$ cat src/rtl/alu_pkg.sv
// Shared opcode encodings, FSM state type and op classification for seq_alu.
package alu_pkg;

  localparam logic [3:0] ALU_ADD   = 4'b0000;
  localparam logic [3:0] ALU_SUB   = 4'b0001;
  localparam logic [3:0] ALU_SLTU  = 4'b0010;
  localparam logic [3:0] ALU_SRL   = 4'b0011;
  localparam logic [3:0] ALU_SLL   = 4'b0100;
  localparam logic [3:0] ALU_OR    = 4'b0101;
  localparam logic [3:0] ALU_AND   = 4'b0110;
  localparam logic [3:0] ALU_XOR   = 4'b0111;
  localparam logic [3:0] ALU_SLT   = 4'b1000;
  localparam logic [3:0] ALU_SRA   = 4'b1001;
  localparam logic [3:0] ALU_MULLO = 4'b1010;
  localparam logic [3:0] ALU_MULHI = 4'b1011;
  localparam logic [3:0] ALU_DIVU  = 4'b1100;
  localparam logic [3:0] ALU_REMU  = 4'b1101;

  typedef enum logic {
    ST_IDLE,
    ST_ITER
  } aluState_t;

  function automatic logic is_iterative(input logic [3:0] op);
    case (op)
      ALU_MULLO, ALU_MULHI, ALU_DIVU, ALU_REMU: return 1'b1;
      default:                                  return 1'b0;
    endcase
  endfunction

endpackage

$ cat src/rtl/alu_muldiv_iter.sv
// Iterative unsigned shift-add multiplier / restoring divider sharing one
// 2*WIDTH accumulator {hiReg, loReg}; one step per asserted step.
module alu_muldiv_iter #(
  parameter int WIDTH = 32
) (
  input  logic             clk,
  input  logic             reset,
  input  logic             load,
  input  logic             step,
  input  logic             isDiv,
  input  logic [WIDTH-1:0] opA,
  input  logic [WIDTH-1:0] opB,
  output logic [WIDTH-1:0] nextLo,
  output logic [WIDTH-1:0] nextHi
);

  logic [WIDTH-1:0] hiReg;
  logic [WIDTH-1:0] loReg;
  logic [WIDTH-1:0] operandB;
  logic             divMode;
  logic [WIDTH:0]   addSum;
  logic [WIDTH:0]   remShift;
  logic [WIDTH:0]   remDiff;

  // Multiply: loReg holds the multiplier, shifted out LSB first while the
  // product's low half shifts in from the top. Divide: loReg holds the
  // dividend, shifted out MSB first while quotient bits shift in at the bottom.
  always_comb begin
    addSum   = {1'b0, hiReg} + (loReg[0] ? {1'b0, operandB} : '0);
    remShift = {hiReg, loReg[WIDTH-1]};
    remDiff  = remShift - {1'b0, operandB};
    if (divMode) begin
      if (!remDiff[WIDTH]) begin
        nextHi = remDiff[WIDTH-1:0];
        nextLo = {loReg[WIDTH-2:0], 1'b1};
      end else begin
        nextHi = remShift[WIDTH-1:0];
        nextLo = {loReg[WIDTH-2:0], 1'b0};
      end
    end else begin
      nextHi = addSum[WIDTH:1];
      nextLo = {addSum[0], loReg[WIDTH-1:1]};
    end
  end

  always_ff @(posedge clk) begin
    if (reset) begin
      hiReg    <= '0;
      loReg    <= '0;
      operandB <= '0;
      divMode  <= 1'b0;
    end else if (load) begin
      hiReg    <= '0;
      loReg    <= opA;
      operandB <= opB;
      divMode  <= isDiv;
    end else if (step) begin
      hiReg <= nextHi;
      loReg <= nextLo;
    end
  end

endmodule

$ cat src/rtl/seq_alu.sv
// Registered ALU: single-cycle ops complete on the accepting edge, unsigned
// MUL/DIV run WIDTH steps in alu_muldiv_iter under a two-state FSM.
module seq_alu
  import alu_pkg::*;
#(
  parameter  int WIDTH = 32,
  localparam int SHW   = $clog2(WIDTH)
) (
  input  logic             CLK,
  input  logic             Reset,
  input  logic             Start,
  input  logic             ALUSrcB,
  input  logic [3:0]       ALUOp,
  input  logic [WIDTH-1:0] InputDataA,
  input  logic [WIDTH-1:0] InputDataB,
  input  logic [WIDTH-1:0] ImmediateDataB,
  output logic             Busy,
  output logic             Done,
  output logic [WIDTH-1:0] result,
  output logic             zero,
  output logic             overflow
);

  localparam int               CNT_W    = SHW + 1;
  localparam logic [CNT_W-1:0] CNT_INIT = CNT_W'(WIDTH);

  aluState_t        state;
  aluState_t        nextState;
  logic [CNT_W-1:0] count;
  logic             selHi;
  logic [WIDTH-1:0] opB;
  logic [SHW-1:0]   shamt;
  logic [WIDTH-1:0] sum;
  logic [WIDTH-1:0] diff;
  logic [WIDTH-1:0] singleResult;
  logic             singleOvf;
  logic [WIDTH-1:0] nextResult;
  logic             nextOvf;
  logic [WIDTH-1:0] iterLo;
  logic [WIDTH-1:0] iterHi;
  logic             load;
  logic             step;
  logic             writeEn;

  alu_muldiv_iter #(.WIDTH(WIDTH)) uMulDiv (
    .clk    (CLK),
    .reset  (Reset),
    .load   (load),
    .step   (step),
    .isDiv  (ALUOp[2]),
    .opA    (InputDataA),
    .opB    (opB),
    .nextLo (iterLo),
    .nextHi (iterHi)
  );

  always_comb begin
    opB          = ALUSrcB ? ImmediateDataB : InputDataB;
    shamt        = opB[SHW-1:0];
    sum          = InputDataA + opB;
    diff         = InputDataA - opB;
    singleResult = '0;
    singleOvf    = 1'b0;
    case (ALUOp)
      ALU_ADD: begin
        singleResult = sum;
        singleOvf    = (InputDataA[WIDTH-1] == opB[WIDTH-1]) &&
                       (sum[WIDTH-1] != InputDataA[WIDTH-1]);
      end
      ALU_SUB: begin
        singleResult = diff;
        singleOvf    = (InputDataA[WIDTH-1] != opB[WIDTH-1]) &&
                       (diff[WIDTH-1] != InputDataA[WIDTH-1]);
      end
      ALU_SLTU: singleResult = WIDTH'(InputDataA < opB);
      ALU_SRL:  singleResult = InputDataA >> shamt;
      ALU_SLL:  singleResult = InputDataA << shamt;
      ALU_OR:   singleResult = InputDataA | opB;
      ALU_AND:  singleResult = InputDataA & opB;
      ALU_XOR:  singleResult = InputDataA ^ opB;
      ALU_SLT:  singleResult = WIDTH'($signed(InputDataA) < $signed(opB));
      ALU_SRA:  singleResult = WIDTH'($signed(InputDataA) >>> shamt);
      default:  singleResult = '0;
    endcase
  end

  // The final iteration writes the accumulator's next value directly, so the
  // result lands on the same edge as the last step.
  always_comb begin
    nextState  = state;
    load       = 1'b0;
    step       = 1'b0;
    writeEn    = 1'b0;
    nextResult = singleResult;
    nextOvf    = singleOvf;
    case (state)
      ST_IDLE: begin
        if (Start) begin
          if (is_iterative(ALUOp)) begin
            load      = 1'b1;
            nextState = ST_ITER;
          end else begin
            writeEn = 1'b1;
          end
        end
      end
      ST_ITER: begin
        step       = 1'b1;
        nextResult = selHi ? iterHi : iterLo;
        nextOvf    = 1'b0;
        if (count == CNT_W'(1)) begin
          writeEn   = 1'b1;
          nextState = ST_IDLE;
        end
      end
      default: nextState = ST_IDLE;
    endcase
  end

  always_ff @(posedge CLK) begin
    if (Reset) begin
      state    <= ST_IDLE;
      count    <= '0;
      selHi    <= 1'b0;
      result   <= '0;
      zero     <= 1'b0;
      overflow <= 1'b0;
      Done     <= 1'b0;
    end else begin
      state <= nextState;
      Done  <= writeEn;
      if (load) begin
        count <= CNT_INIT;
        selHi <= ALUOp[0];
      end else if (step) begin
        count <= count - CNT_W'(1);
      end
      if (writeEn) begin
        result   <= nextResult;
        zero     <= (nextResult == '0);
        overflow <= nextOvf;
      end
    end
  end

  assign Busy = (state == ST_ITER);

endmodule

$ cat config.mk
export PLATFORM = asap7
export DESIGN_NAME = seq_alu
export DESIGN_NICKNAME = d
export VERILOG_FILES = /design/src/rtl/alu_pkg.sv /design/src/rtl/alu_muldiv_iter.sv /design/src/rtl/seq_alu.sv
export SDC_FILE = /design/constraint.sdc
export NUM_CORES = 1
export LEC_CHECK = 0
export BUFFER_PORTS_ARGS = -buffer_cell BUFx2_ASAP7_75t_R
export CORE_MARGIN = 0.75
export CORE_UTILIZATION = 33
export CORNER = BC
export DETAILED_ROUTE_END_ITERATION = 10
export GPL_TIMING_DRIVEN = 0
export RECOVER_POWER = 50
export SLEW_MARGIN = 20
export SYNTH_ARGS = -nofsm -noshare
export SYNTH_HDL_FRONTEND = slang
export SYNTH_SLANG_ARGS = --single-unit
$ cat constraint.sdc
# times in ps, capacitances in fF
create_clock -name CLK -period 670 [get_ports CLK]
set_clock_uncertainty 20 [all_clocks]
set_input_delay 167.5 -clock CLK [delete_from_list [all_inputs] [get_ports CLK]]
set_output_delay 167.5 -clock CLK [all_outputs]
set_load 1 [all_outputs]
==> results of run 1 <==
final timing paths:
kind | slack (ps) | cells after the start | from | endpoint
max | 12 | 21 | ALUSrcB | zero
min | 23 | 1 | result[16] | result[16]
min reg2reg | 23 | 1 | result[16] | result[16]
max reg2reg | 60 | 20 | uMulDiv.loReg[0] | zero
layout make-up:
class,count,share of cell area [%]
multi-input cells,2601,74.9
repair buffers,132,2.49
inverters,182,2.07
well taps,306,2.30
plain buffers,283,5.66
clock inverters,11,0.463
clock buffers,21,1.60
flip-flops and latches,140,10.5
logic make-up after synthesis:
logic type      count (synthesis)  synth area share [%]
buf+inv                       468                  8.35
compound gates               1248                  40.9
fa+ha+maj                      92                  3.42
simple gates                 1023                  25.5
flops                         140                  11.3
xor+xnor                      238                  10.6
metal layers:
| metal | part of all wire (%) | vias up |
|---|---|---|
| M1 | - | 11900 |
| M2 | 34 | 19100 |
| M3 | 47 | 3308 |
| M4 | 15 | 418 |
| M5 | 4.3 | 10 |
| M6 | 0.041 | 2 |
| M7 | 0.014 | - |
timing repair:
item,in CTS,in global routing
setup endpoints to repair,1,1
pin swaps,0,2
setup buffers,1,2
power by group:
group	internal, uW	switching [uW]	leakage [uW]	total [uW]
clock	278	173	0.00717	452
combinational	581	644	0.241	1230
sequential	352	15.2	0.0229	367
synthesized netlist by cell type, drive strengths merged, types with 7 or more instances:
| cell type | n | area [um2] |
|---|---|---|
| OA31 | 8 | 1.75 |
| OA21 | 159 | 16.2 |
| OR4 | 29 | 2.96 |
| AO32 | 37 | 4.32 |
| OA211 | 255 | 29.7 |
| AO31 | 10 | 2.33 |
| XNOR2 | 196 | 31.4 |
| AND4 | 30 | 3.06 |
| INV | 182 | 8.00 |
| AND3 | 136 | 11.9 |
| DFFHQN | 140 | 40.8 |
| OAI21 | 54 | 6.30 |
| AOI221 | 10 | 2.04 |
| NAND2 | 237 | 20.8 |
| AO21 | 358 | 31.3 |
| OAI22 | 9 | 1.31 |
| AOI211 | 43 | 7.52 |
| AND2 | 312 | 27.3 |
| XOR2 | 42 | 6.74 |
| MAJ | 88 | 11.5 |
| BUF | 286 | 22.1 |
| OR2 | 79 | 6.91 |
| AO22 | 40 | 5.25 |
| OR3 | 60 | 5.25 |
| AO211 | 38 | 8.86 |
| NOR2 | 112 | 9.80 |
| AO221 | 78 | 11.4 |
| AOI22 | 18 | 2.62 |
| NOR3 | 7 | 1.12 |
| OA22 | 18 | 2.62 |
| NAND3 | 10 | 1.60 |
| AOI21 | 97 | 11.3 |
critical path: stages:
cell and delay, ps:
BUFx6f_ASAP7_75t_R 14, BUFx12f_ASAP7_75t_R 17, OAI21x1_ASAP7_75t_R 12, BUFx2_ASAP7_75t_R 37
BUFx3_ASAP7_75t_R 29, BUFx2_ASAP7_75t_R 29, AND2x2_ASAP7_75t_R 22, FAx1_ASAP7_75t_R 20
MAJx2_ASAP7_75t_R 30, MAJx2_ASAP7_75t_R 24, AO221x1_ASAP7_75t_R 22, BUFx2_ASAP7_75t_R 22
AO221x1_ASAP7_75t_R 29, XNOR2x2_ASAP7_75t_R 22, OA22x2_ASAP7_75t_R 16, AO21x1_ASAP7_75t_R 21
OA211x2_ASAP7_75t_R 21, AND5x1_ASAP7_75t_R 33, AND5x1_ASAP7_75t_R 33, AND5x1_ASAP7_75t_R 30
AO33x2_ASAP7_75t_R 22
per-stage QoR:
step                instance area [um2]  total power (uW)  TNS (ps)  std cells  hold slack, ps
floorplan                           361              1370         0       3209            19.0
global placement                    379              1580     -97.7       3644            22.5
global route                        387              2080         0       3676            25.0
finish                              387              2040         0       3676            22.6
detailed placement                  379              1580      -103       3644            22.1
CTS                                 388              2020         0       3677            22.9
state kept, by name, summed over array words and instances, names as in the netlist, 6 cells and up:
name              flops
uMulDiv.operandB     32
result               32
count                 6
uMulDiv.hiReg        32
uMulDiv.loReg        32
==> results.md, run 1 <==
GRT:
- The maximum number of pins on one net before global-route repair is 17.
- The M2 usage in global routing is between 30% and 40%.
- The number of global-route vias before repair is approximately 29,000.
- The M3 demand-to-capacity share in global routing is about 28%.
- In the global route stage, M4 resource usage came out at about 6%.
- The most used routing layer is M2.
- After global routing the overflow that remains totals 0.
- Across every metal layer, demand over resource in global routing totals approximately 14%.
- The global-route wire length before repair is 19,800 um.

Pwr:
- The power per cell area is ~5300 mW/mm2.
- The worst-case IR drop observed on VDD is slightly above 3 mV.
- The analysis attributes to cell leakage a power of 0.271 uW.

Routing:
- Summed over all nets, wire length on M4 after detailed routing comes to around 2200 um.
- The M3 wirelength from detailed routing is 6760 um.
- The detailed router put a total of 4910 um of wire on M2.
- The vias after detailed routing is approximately 35,000.
- The number of remaining DRC errors is 0.
- Once detail routing completed, the nets flagged for antenna violations numbered 0.
- For this block, the routed nets add up to between 10,000 and 15,000 um of wire.
- Dividing the detail-routed via count by the number of cells gives 9.44.
- The number of iterations in the first detailed-routing pass is 4.
- Dividing the detail-routed wire length by the instance count gives between 3 and 4 um.
- The detailed router finished its first iteration with 921 violations.

Run status:
- The run finished with clean final reports.

Synth:
- The post-synthesis instance area is approximately 360 um2.
- The post-synthesis sequential element count is between 100 and 150.
- For this run, the register share of the synthesized area comes to roughly 11%.
- The total number of yosys warnings is 1.
- The instance count of the mapped netlist is 3,209.
- In the synthesized netlist the dominant register cell turns out to be DFFHQNx1_ASAP7_75t_R.
- The post-synthesis async set-or-reset flop share is 0%.
- Synthesis produced a netlist with a net count of approximately 3,300.
- The average cell area after synthesis is 0.113 um2.
- Counting distinct cell types in the post-synthesis netlist gives 47.

Clock tree:
- Clock-pin slew was measured on the worst setup and hold paths at 10 ps.
- The tree built by TritonCTS fans out to between 100 and 150 sinks.
- The number of hold buffers added after CTS was 0.
- The H-tree was split into 4 levels.
- TritonCTS built the clock tree.
- The number of gates resized after CTS is 0.
- At the later pin of the worst-skew pair, clock insertion delay measures 61 ps.
- The root buffer cell is BUFx8_ASAP7_75t_R.
- In this run the deepest clock path goes through 2 buffers.
- The clock buffer count from CTS is 17.

Floorplanning:
- Pin placement for this block handled 140 I/O pins.
- The horizontal extent of the die is 34.6 um.
- The standard cell core area is ~0.0011 mm2.
- The number of standard-cell rows in the floorplan is about 120.
- The initial utilization of the core area, before any placement, comes to between 30 and 40%.
- The floorplan step defined a die boundary enclosing approximately 0.0012 mm2.
- The die height is 34.6 um.

Placement:
- Once detailed placement completed, the half-perimeter wirelength came to between 10,000 and 15,000 um.
- The placer congestion estimate is 0.714.
- The count of buffers inserted at the top-level ports is around 130.
- The setup slack at placement is -72.0 ps.

Setup path:
- The endpoint type of the worst setup path is a flip-flop.
- The arrival time at the worst endpoint is approximately 680 ps.
- The kind of critical path is input pin to flip-flop.
- Along the worst path, the maximum fanout reaches 19.
- The kind of launch point of the worst setup path is an input pin.
- The critical path required time is approximately 700 ps.

Final layout:
- Once layout is complete, the utilization of the core stands at 35.6%.
- The filler cells instantiated in the layout total about 5,500.
- Summing all flip-flop and latch instances after layout gives roughly 41 um2.
- The count of antenna diodes in the layout is 0.
- The layout cell share with drive strength beyond 1 is around half.
- The library cell used most frequently in the layout, excluding fill and tap cells, is BUFx2_ASAP7_75t_R.
- The multi-input logic area is 290 um2.
- The area growth from synthesis to final layout is 7.31%.
- The top cell types in the final layout, fill and taps aside, are 380 x BUFx2_ASAP7_75t_R, 358 x AO21x1_ASAP7_75t_R, 312 x AND2x2_ASAP7_75t_R.
- After the last flow step, the layout net total stands at 3,465.

Timing:
- The shortest clock period the worst path allows after layout is between 600 and 700 ps.
- Static timing analysis puts the maximum clock frequency at between 1.5 and 2 GHz.
- Setup violations remaining at the end of the flow were counted as 0.
- The number of slew-limit violations in the final report is 0.
- The slew at the pin closest to its max-slew limit is 91.7 ps.
- Setup repair after global routing left no endpoint under its margin.
- The part of the cycle the worst path needs is a little over nine tenths.
- The final count of hold timing violations is 0.
- The final setup slack of the worst path is about 12 ps.
- The relative slew slack is 71.4%.

Min path:
- The type of the most critical hold path is flip-flop to flip-flop.

Job:
- The number of violations of the max-capacitance limit is 0.
No activity file was read; power rests on OpenSTA's default activity.
==> inputs of run 2 (changes only) <==
- REMOVE_ABC_BUFFERS: not set -> 1
==> results.md, run 2 (synthesized netlist as in run 1, its figures left out) <==
Timing:
- The shortest clock period the worst path allows after layout was 673 ps (+14.9 ps).
- The relative slew slack is 30.2% (-41 points).
- The final setup slack of the worst path is -3.14 ps (-14.9 ps).
- The final setup violation count is 1 (+1).
- Setup repair after global routing left no endpoint under its margin.
- The final count of hold timing violations is 0 (unchanged).
- The post-route worst hold slack is 21.4 ps (-1.17 ps).
- The part of the cycle the worst path needs came to 100% (+2.2 points).
- The highest attainable clock frequency came to 1.49 GHz (-2.2%).
- The number of slew-limit violations in the final report is 0 (unchanged).
- The slew at the pin closest to its max-slew limit is 223 ps (+132 ps).

Clock tree:
- The H-tree level count came to 4 (unchanged).
- The clock buffer count from CTS is 17 (unchanged).
- The maximum number of buffers from clock root to sink came to 2 (unchanged).
- The number of clock sinks is 140 (unchanged).
- The root buffer cell is BUFx8_ASAP7_75t_R.
- TritonCTS built the clock tree.
- The clock edge transition at the registers on the reported setup and hold paths is 12 ps (+2 ps).
- The clock latency on the worst-skew pair is 63 ps (+2 ps).

Floorplanning:
- The horizontal extent of the die was 34.6 um (unchanged).
- The standard cell core area is 0.00109 mm2 (unchanged).
- The number of primary I/O pins is 140 (unchanged).
- The number of standard-cell rows in the floorplan is 122 (unchanged).
- The die height is 34.6 um (unchanged).
- The die outline area is 0.00120 mm2 (unchanged).
- The effective utilization at floorplan came to 33.2% (unchanged).

Placement:
- The placer congestion estimate is 0.646 (-9.6%).
- The half-perimeter wire length after placement was 9250 um (-21%).
- The number of placed cells counting well taps is 3,403 (-6.6%).
- The count of buffers inserted at the top-level ports is 139 (+7.8%).

Final layout:
- The area growth from synthesis to final layout is 5.07%.
- The multi-input logic area came to 290 um2 (about the same).
- The final core area utilization came to 34.9% (-0.74 points).
- The count of antenna diodes in the layout came to 0 (unchanged).
- The most common cell after layout, fill and taps aside is AO21x1_ASAP7_75t_R.
- The layout cell share with drive strength beyond 1 is 46.5% (-3.1 points).
- The non-filler instance count after layout is 3,470 (-5.6%).
- The register area is 40.9 um2 (+0.11%).
- The top cell types in the final layout, fill and taps aside, are 357 x AO21x1_ASAP7_75t_R, 312 x AND2x2_ASAP7_75t_R, 255 x OA211x2_ASAP7_75t_R.
- The number of nets at the end of the flow was 3,259 (-5.9%).
- The number of fill cells in the layout is 5,388 (-1.5%).

Min path:
- The hold-critical path depth was 1 (unchanged).
- The type of the most critical hold path is flip-flop to flip-flop.

GRT:
- The global routing usage summed across all routing layers came to 11.5% (-2.6 points).
- The global-route wire length before repair is 16,700 um (-16%).
- The sum of overflow across all layers after global routing is 0 (unchanged).
- The maximum number of pins on one net before global-route repair is 74 (+57).
- The number of global-route vias before repair is 26,700 (-7.6%).

Setup path:
- Traced cell by cell, the critical path runs through BUFx6f > BUFx6f > NAND2x2 > OAI21x1 > BUFx12 > BUFx12 > AND2x2 > INVx1 > FAx1 > MAJx2 > MAJx2 > OA21x2 > AO221x1 > AO21x1 > AO21x1 > OR3x1 > OAI22x1 > AND5x1 > AND5x1 > AND5x1 > AO33x2.
- The endpoint type of the worst setup path is a flip-flop.
- The peak per-stage delay on the critical path was 33 ps (-4 ps).
- The logic depth of the worst register-to-register path is 16 (-20%).
- The total buffers and inverters traversed by the critical path is 5 (-1).
- Among the stages of the critical path, the cell type that occurs most often is AND5x1_ASAP7_75t_R.
- The critical path depth came to 21 (unchanged).
- The kind of cell with the highest combined delay along the critical path is simple AND/OR/NAND/NOR gates.
- The library cell contributing the largest single delay on the critical path is AND5x1_ASAP7_75t_R.
- The critical path required time is 698 ps (about the same).
- The largest fanout on the critical path is 21 (+2).
- The kind of launch point of the worst setup path is an input pin.
- By startpoint and endpoint, the worst setup path is classified as input pin to flip-flop.
- The arrival time at the worst endpoint is 701 ps (+16 ps).

Job:
- The number of violations of the max-capacitance limit was 0 (unchanged).

Pwr:
- The leakage component of the power is 0.266 uW (-1.7%).
- The peak supply drop is 2.45 mV (-20%).
- The power per cell area came to 5240 mW/mm2 (-0.63%).

Routing:
- The detailed-route wire length was 11,900 um (-18%).
- The vias after detailed routing came to 31,900 (-8.1%).
- The remaining antenna violation count after routing is 0 (unchanged).
- The number of iterations in the first detailed-routing pass came to 6 (+2).
- The violation count after the first detailed-route iteration is 885 (-3.9%).
- The routed via count divided by cell count is 9.19 (-2.7%).
- The detailed-route wire length per cell is 3.42 um (-13%).
- The number of remaining DRC errors is 0 (unchanged).

Run status:
- The flow ran to the end, but the final reports show violations.
- The final reports fail on setup timing.
[run 2: worst register-to-register path: stages (launching register included)]
cell and delay (ps):
DFFHQNx1_ASAP7_75t_R 52, INVx1_ASAP7_75t_R 19, AND2x2_ASAP7_75t_R 20, FAx1_ASAP7_75t_R 21, MAJx2_ASAP7_75t_R 32, OA211x2_ASAP7_75t_R 28, OAI21x1_ASAP7_75t_R 23, AO21x1_ASAP7_75t_R 34
AO211x2_ASAP7_75t_R 44, AND2x2_ASAP7_75t_R 50, OA21x2_ASAP7_75t_R 28, OA21x2_ASAP7_75t_R 18, OR3x1_ASAP7_75t_R 15, AO32x1_ASAP7_75t_R 31, AND5x1_ASAP7_75t_R 37, AND5x1_ASAP7_75t_R 33
AO33x2_ASAP7_75t_R 23
[run 2: cell type report]
| class | count | area share (%) |
|---|---|---|
| clock inverter | 12 | 0.546 |
| sequential | 140 | 10.8 |
| multi-input combinational | 2603 | 76.5 |
| inverter | 182 | 2.26 |
| tap | 306 | 2.35 |
| clock buffer | 20 | 1.56 |
| timing repair inverter | 2 | 0.0615 |
| timing repair buffer | 205 | 5.91 |
[run 2: through the flow]
step | area (um2) | total power [uW] | setup slack, ps | setup TNS (ps)
global placement | 358 | 1530 | -577 | -46974
global route | 379 | 2040 | 0.409 | 0
floorplan | 339 | 1330 | -174 | -8585
CTS | 378 | 1980 | 2.88 | 0
detailed placement | 367 | 1530 | -259 | -4661
finish | 379 | 1990 | -3.14 | -3.14
[run 2: path summary, 6_finish.rpt]
kind / slack [ps] / start / end
max reg2reg: 134 / uMulDiv.operandB[0] / zero
max: -3 / ALUSrcB / zero
min: 21 / result[30] / result[30]
min reg2reg: 21 / result[30] / result[30]
[run 2: report_power, final]
group | internal, uW | switching [uW] | total (uW)
clock | 268 | 176 | 444
combinational | 583 | 567 | 1150
sequential | 352 | 42.9 | 395
total | 1200 | 786 | 1990
[run 2: what timing repair did]
item | 4_1_cts | 5_1_grt
pin swaps | 8 | 7
resized for setup | 27 | 0
endpoints found under the setup margin | 34 | 1
setup buffers | 12 | 14
cloned | 6 | 1
hold buffers | 0 | 0
[run 2: metal layers]
metal	global-route usage [%]	routed length (um)	up-vias
M4	2.12	1260	213
M7	0	0	-
M1	-	-	11500
M6	0	4	0
M3	24.0	5880	2241
M5	2.07	293	4
M2	27.0	4430	17900
==> inputs of run 3 (changes only) <==
- CORE_UTILIZATION: 33 -> 30
- RECOVER_POWER: 50 -> 25
- SKIP_CTS_REPAIR_TIMING: not set -> 1
==> results.md, run 3 (synthesized netlist as in run 1, its figures left out) <==
Run status:
- The flow ran to the end, but the final reports show violations.
- The checks that failed: setup timing.

Setup path:
- Grouping stages by cell kind, the critical path spends the most delay in compound AO/OA/AOI/OAI gates.
- The largest fanout on the critical path is 93 (+340%).
- The worst setup path is captured at a flip-flop.
- The library cell contributing the largest single delay on the critical path is AO221x2_ASAP7_75t_R.
- The most numerous cell type found on the critical path is AND5x1_ASAP7_75t_R.
- The arrival time at the worst endpoint is 722 ps (+22 ps).
- The total buffers and inverters traversed by the critical path is 6 (+1).
- The critical path in this run is classified as input pin to flip-flop.
- The kind of launch point of the worst setup path is an input pin.
- The critical path required time was 701 ps (+4 ps).
- Walking the worst path, the cells encountered are BUFx16f > INVx11 > AOI21x1 > BUFx10 > INVx8 > BUFx16f > FAx1 > MAJx2 > MAJx2 > AO221x2 > AO221x1 > BUFx3 > XNOR2x2 > OA22x2 > AO21x1 > OA211x2 > AND5x1 > AND5x1 > AND5x1 > AO33x2.
- The peak per-stage delay on the critical path is 35 ps (+2 ps).

Clock tree:
- CTS placed an instance of BUFx8_ASAP7_75t_R at the clock tree root.
- The H-tree level count is 4 (unchanged).
- The CTS tree is done.
- The clock latency on the worst-skew pair came to 67 ps (+4 ps).
- The maximum number of buffers from clock root to sink is 2 (unchanged).
- The clock buffer count from CTS is 17 (unchanged).
- The clock edge transition at the registers on the reported setup and hold paths is 11 ps (-2 ps).
- The number of clock sinks came to 140 (unchanged).

Timing:
- The highest attainable clock frequency is 1.45 GHz (-2.6%).
- The post-route worst hold slack came to 22.7 ps (+1.26 ps).
- The slew at the pin closest to its max-slew limit is 241 ps (+18.0 ps).
- The final setup violation count was 2 (+1).
- The final setup slack of the worst path is -21.1 ps (-18.0 ps).
- The number of slew-limit violations in the final report is 0 (unchanged).
- The final count of hold timing violations is 0 (unchanged).
- The part of the cycle the worst path needs is 103% (+2.7 points).
- The relative slew slack is 24.6% (-5.6 points).
- The shortest clock period the worst path allows after layout is 691 ps (+18.0 ps).

Pwr:
- The leakage component of the power is 0.267 uW (+0.18%).
- The net switching power of the design is 796 uW (+1.3%).
- The part of the power in combinational logic came to 57.0% (-0.8 points).
- The switching power as a share of total power was 39.4% (-0.15 points).
- The total chip power is 2020 uW (+1.7%).
- The power per cell area is 5330 mW/mm2 (+1.6%).
- The cell-internal power is 1230 uW (+1.9%).
- The clock share of power was 23.4% (+1.1 points).
- The peak supply drop is 2.30 mV (-5.8%).
- The sequential power share is 19.5% (-0.4 points).

Routing:
- The vias after detailed routing is 32,000 (+0.26%).
- The M3 wirelength from detailed routing is 5900 um (+0.31%).
- The M4 wire length is 1380 um (+10%).
- The number of iterations in the first detailed-routing pass is 4 (-2).
- The number of remaining DRC errors came to 0 (unchanged).
- The routed length on M2 is 4540 um (+2.4%).
- The detailed-route wire length came to 12,100 um (+1.7%).
- The remaining antenna violation count after routing is 0 (unchanged).
- The detailed-route wire length per cell came to 3.46 um (+1.3%).
- The routed via count divided by cell count is 9.18 (-0.11%).
- The violation count after the first detailed-route iteration is 874 (-1.2%).

Placement:
- The half-perimeter wire length after placement was 9380 um (+1.5%).
- The placer congestion estimate is 0.616 (-4.6%).
- The post-detailed-placement cell area is 367 um2 (-0.13%).
- The number of placed cells counting well taps was 3,415 (+0.35%).
- The count of buffers inserted at the top-level ports is 139 (unchanged).
- The setup slack at placement is -318 ps (-58.9 ps).

GRT:
- The global-route wire length before repair is 16,800 um (+0.50%).
- The global routing usage summed across all routing layers is 10.5% (-0.99 points).
- The number of global-route vias before repair is 26,600 (-0.36%).
- The maximum number of pins on one net before global-route repair was 91 (+23%).
- The sum of overflow across all layers after global routing is 0 (unchanged).

Final layout:
- The library cell used most frequently in the layout, excluding fill and tap cells, is AO21x1_ASAP7_75t_R.
- The number of fill cells in the layout was 5,706 (+5.9%).
- The layout cell share with drive strength beyond 1 came to 46.6% (+0.093 points).
- The register area was 40.9 um2 (about the same).
- The design area came to 379 um2 (about the same).
- The count of antenna diodes in the layout was 0 (unchanged).
- The multi-input logic area is 290 um2 (about the same).
- The non-filler instance count after layout came to 3,483 (+0.37%).
- The area growth from synthesis to final layout is 5.08% (about the same).
- The number of nets at the end of the flow is 3,257 (-0.061%).
- Leaving out fill and tap cells, the most frequent cells in the layout are 357 x AO21x1_ASAP7_75t_R, 312 x AND2x2_ASAP7_75t_R, 255 x OA211x2_ASAP7_75t_R.

Floorplanning:
- The die height is 36.2 um (+4.7%).
- The number of standard-cell rows in the floorplan was 128 (+4.9%).
- The number of primary I/O pins is 140 (unchanged).
- The standard cell core area is 0.00120 mm2 (+10%).
- The horizontal extent of the die came to 36.2 um (+4.7%).
- The effective utilization at floorplan is 30.1% (-3.0 points).
- The die outline area is 0.00131 mm2 (+9.6%).

Min path:
- The type of the most critical hold path is flip-flop to flip-flop.

Job:
- The number of violations of the max-capacitance limit is 0 (unchanged).
## run 3: cell type report
class                           count  share of cell area (%)
Timing Repair inverter              2                  0.0461
Clock inverter                     12                   0.584
Inverter                          182                    2.18
Multi-Input combinational cell   2602                    76.5
Timing Repair Buffer              204                    5.76
Sequential cell                   140                    10.8
Clock buffer                       20                    1.66
Tap cell                          321                    2.47
## run 3: final timing paths
check	startpoint	to	slack [ps]	cells past startpoint
min reg2reg	result[16]	result[16]	23	1
max reg2reg	uMulDiv.loReg[0]	zero	91	15
min	result[16]	result[16]	23	1
max	ALUSrcB	zero	-21	20
## run 3: power groups by stage
stage / Sequential [uW] / Combinational (uW) / Clock [uW]
after CTS: 395 / 1130 / 475
after floorplan: 405 / 929 / 0
after detailed placement: 404 / 1120 / 0
after global routing: 397 / 1180 / 484
final: 395 / 1150 / 473
after global placement: 415 / 1120 / 0
## run 3: layer usage
layer,vias to the layer above,track usage (%),part of all wire (%)
M7,-,0,0
M6,0,0,0
M5,4,1.71,2.1
M4,206,2.05,11
M3,2338,21.4,49
M2,17900,25.4,38
M1,11500,-,-
## run 3: through the flow
stage / setup TNS (ps) / util [%]
floorplan: -8585 / -
global placement: -44772 / 29.9
detailed placement: -6705 / 30.6
CTS: -4112 / 31.3
global route: -14.5 / 31.7
finish: -25.3 / 31.7
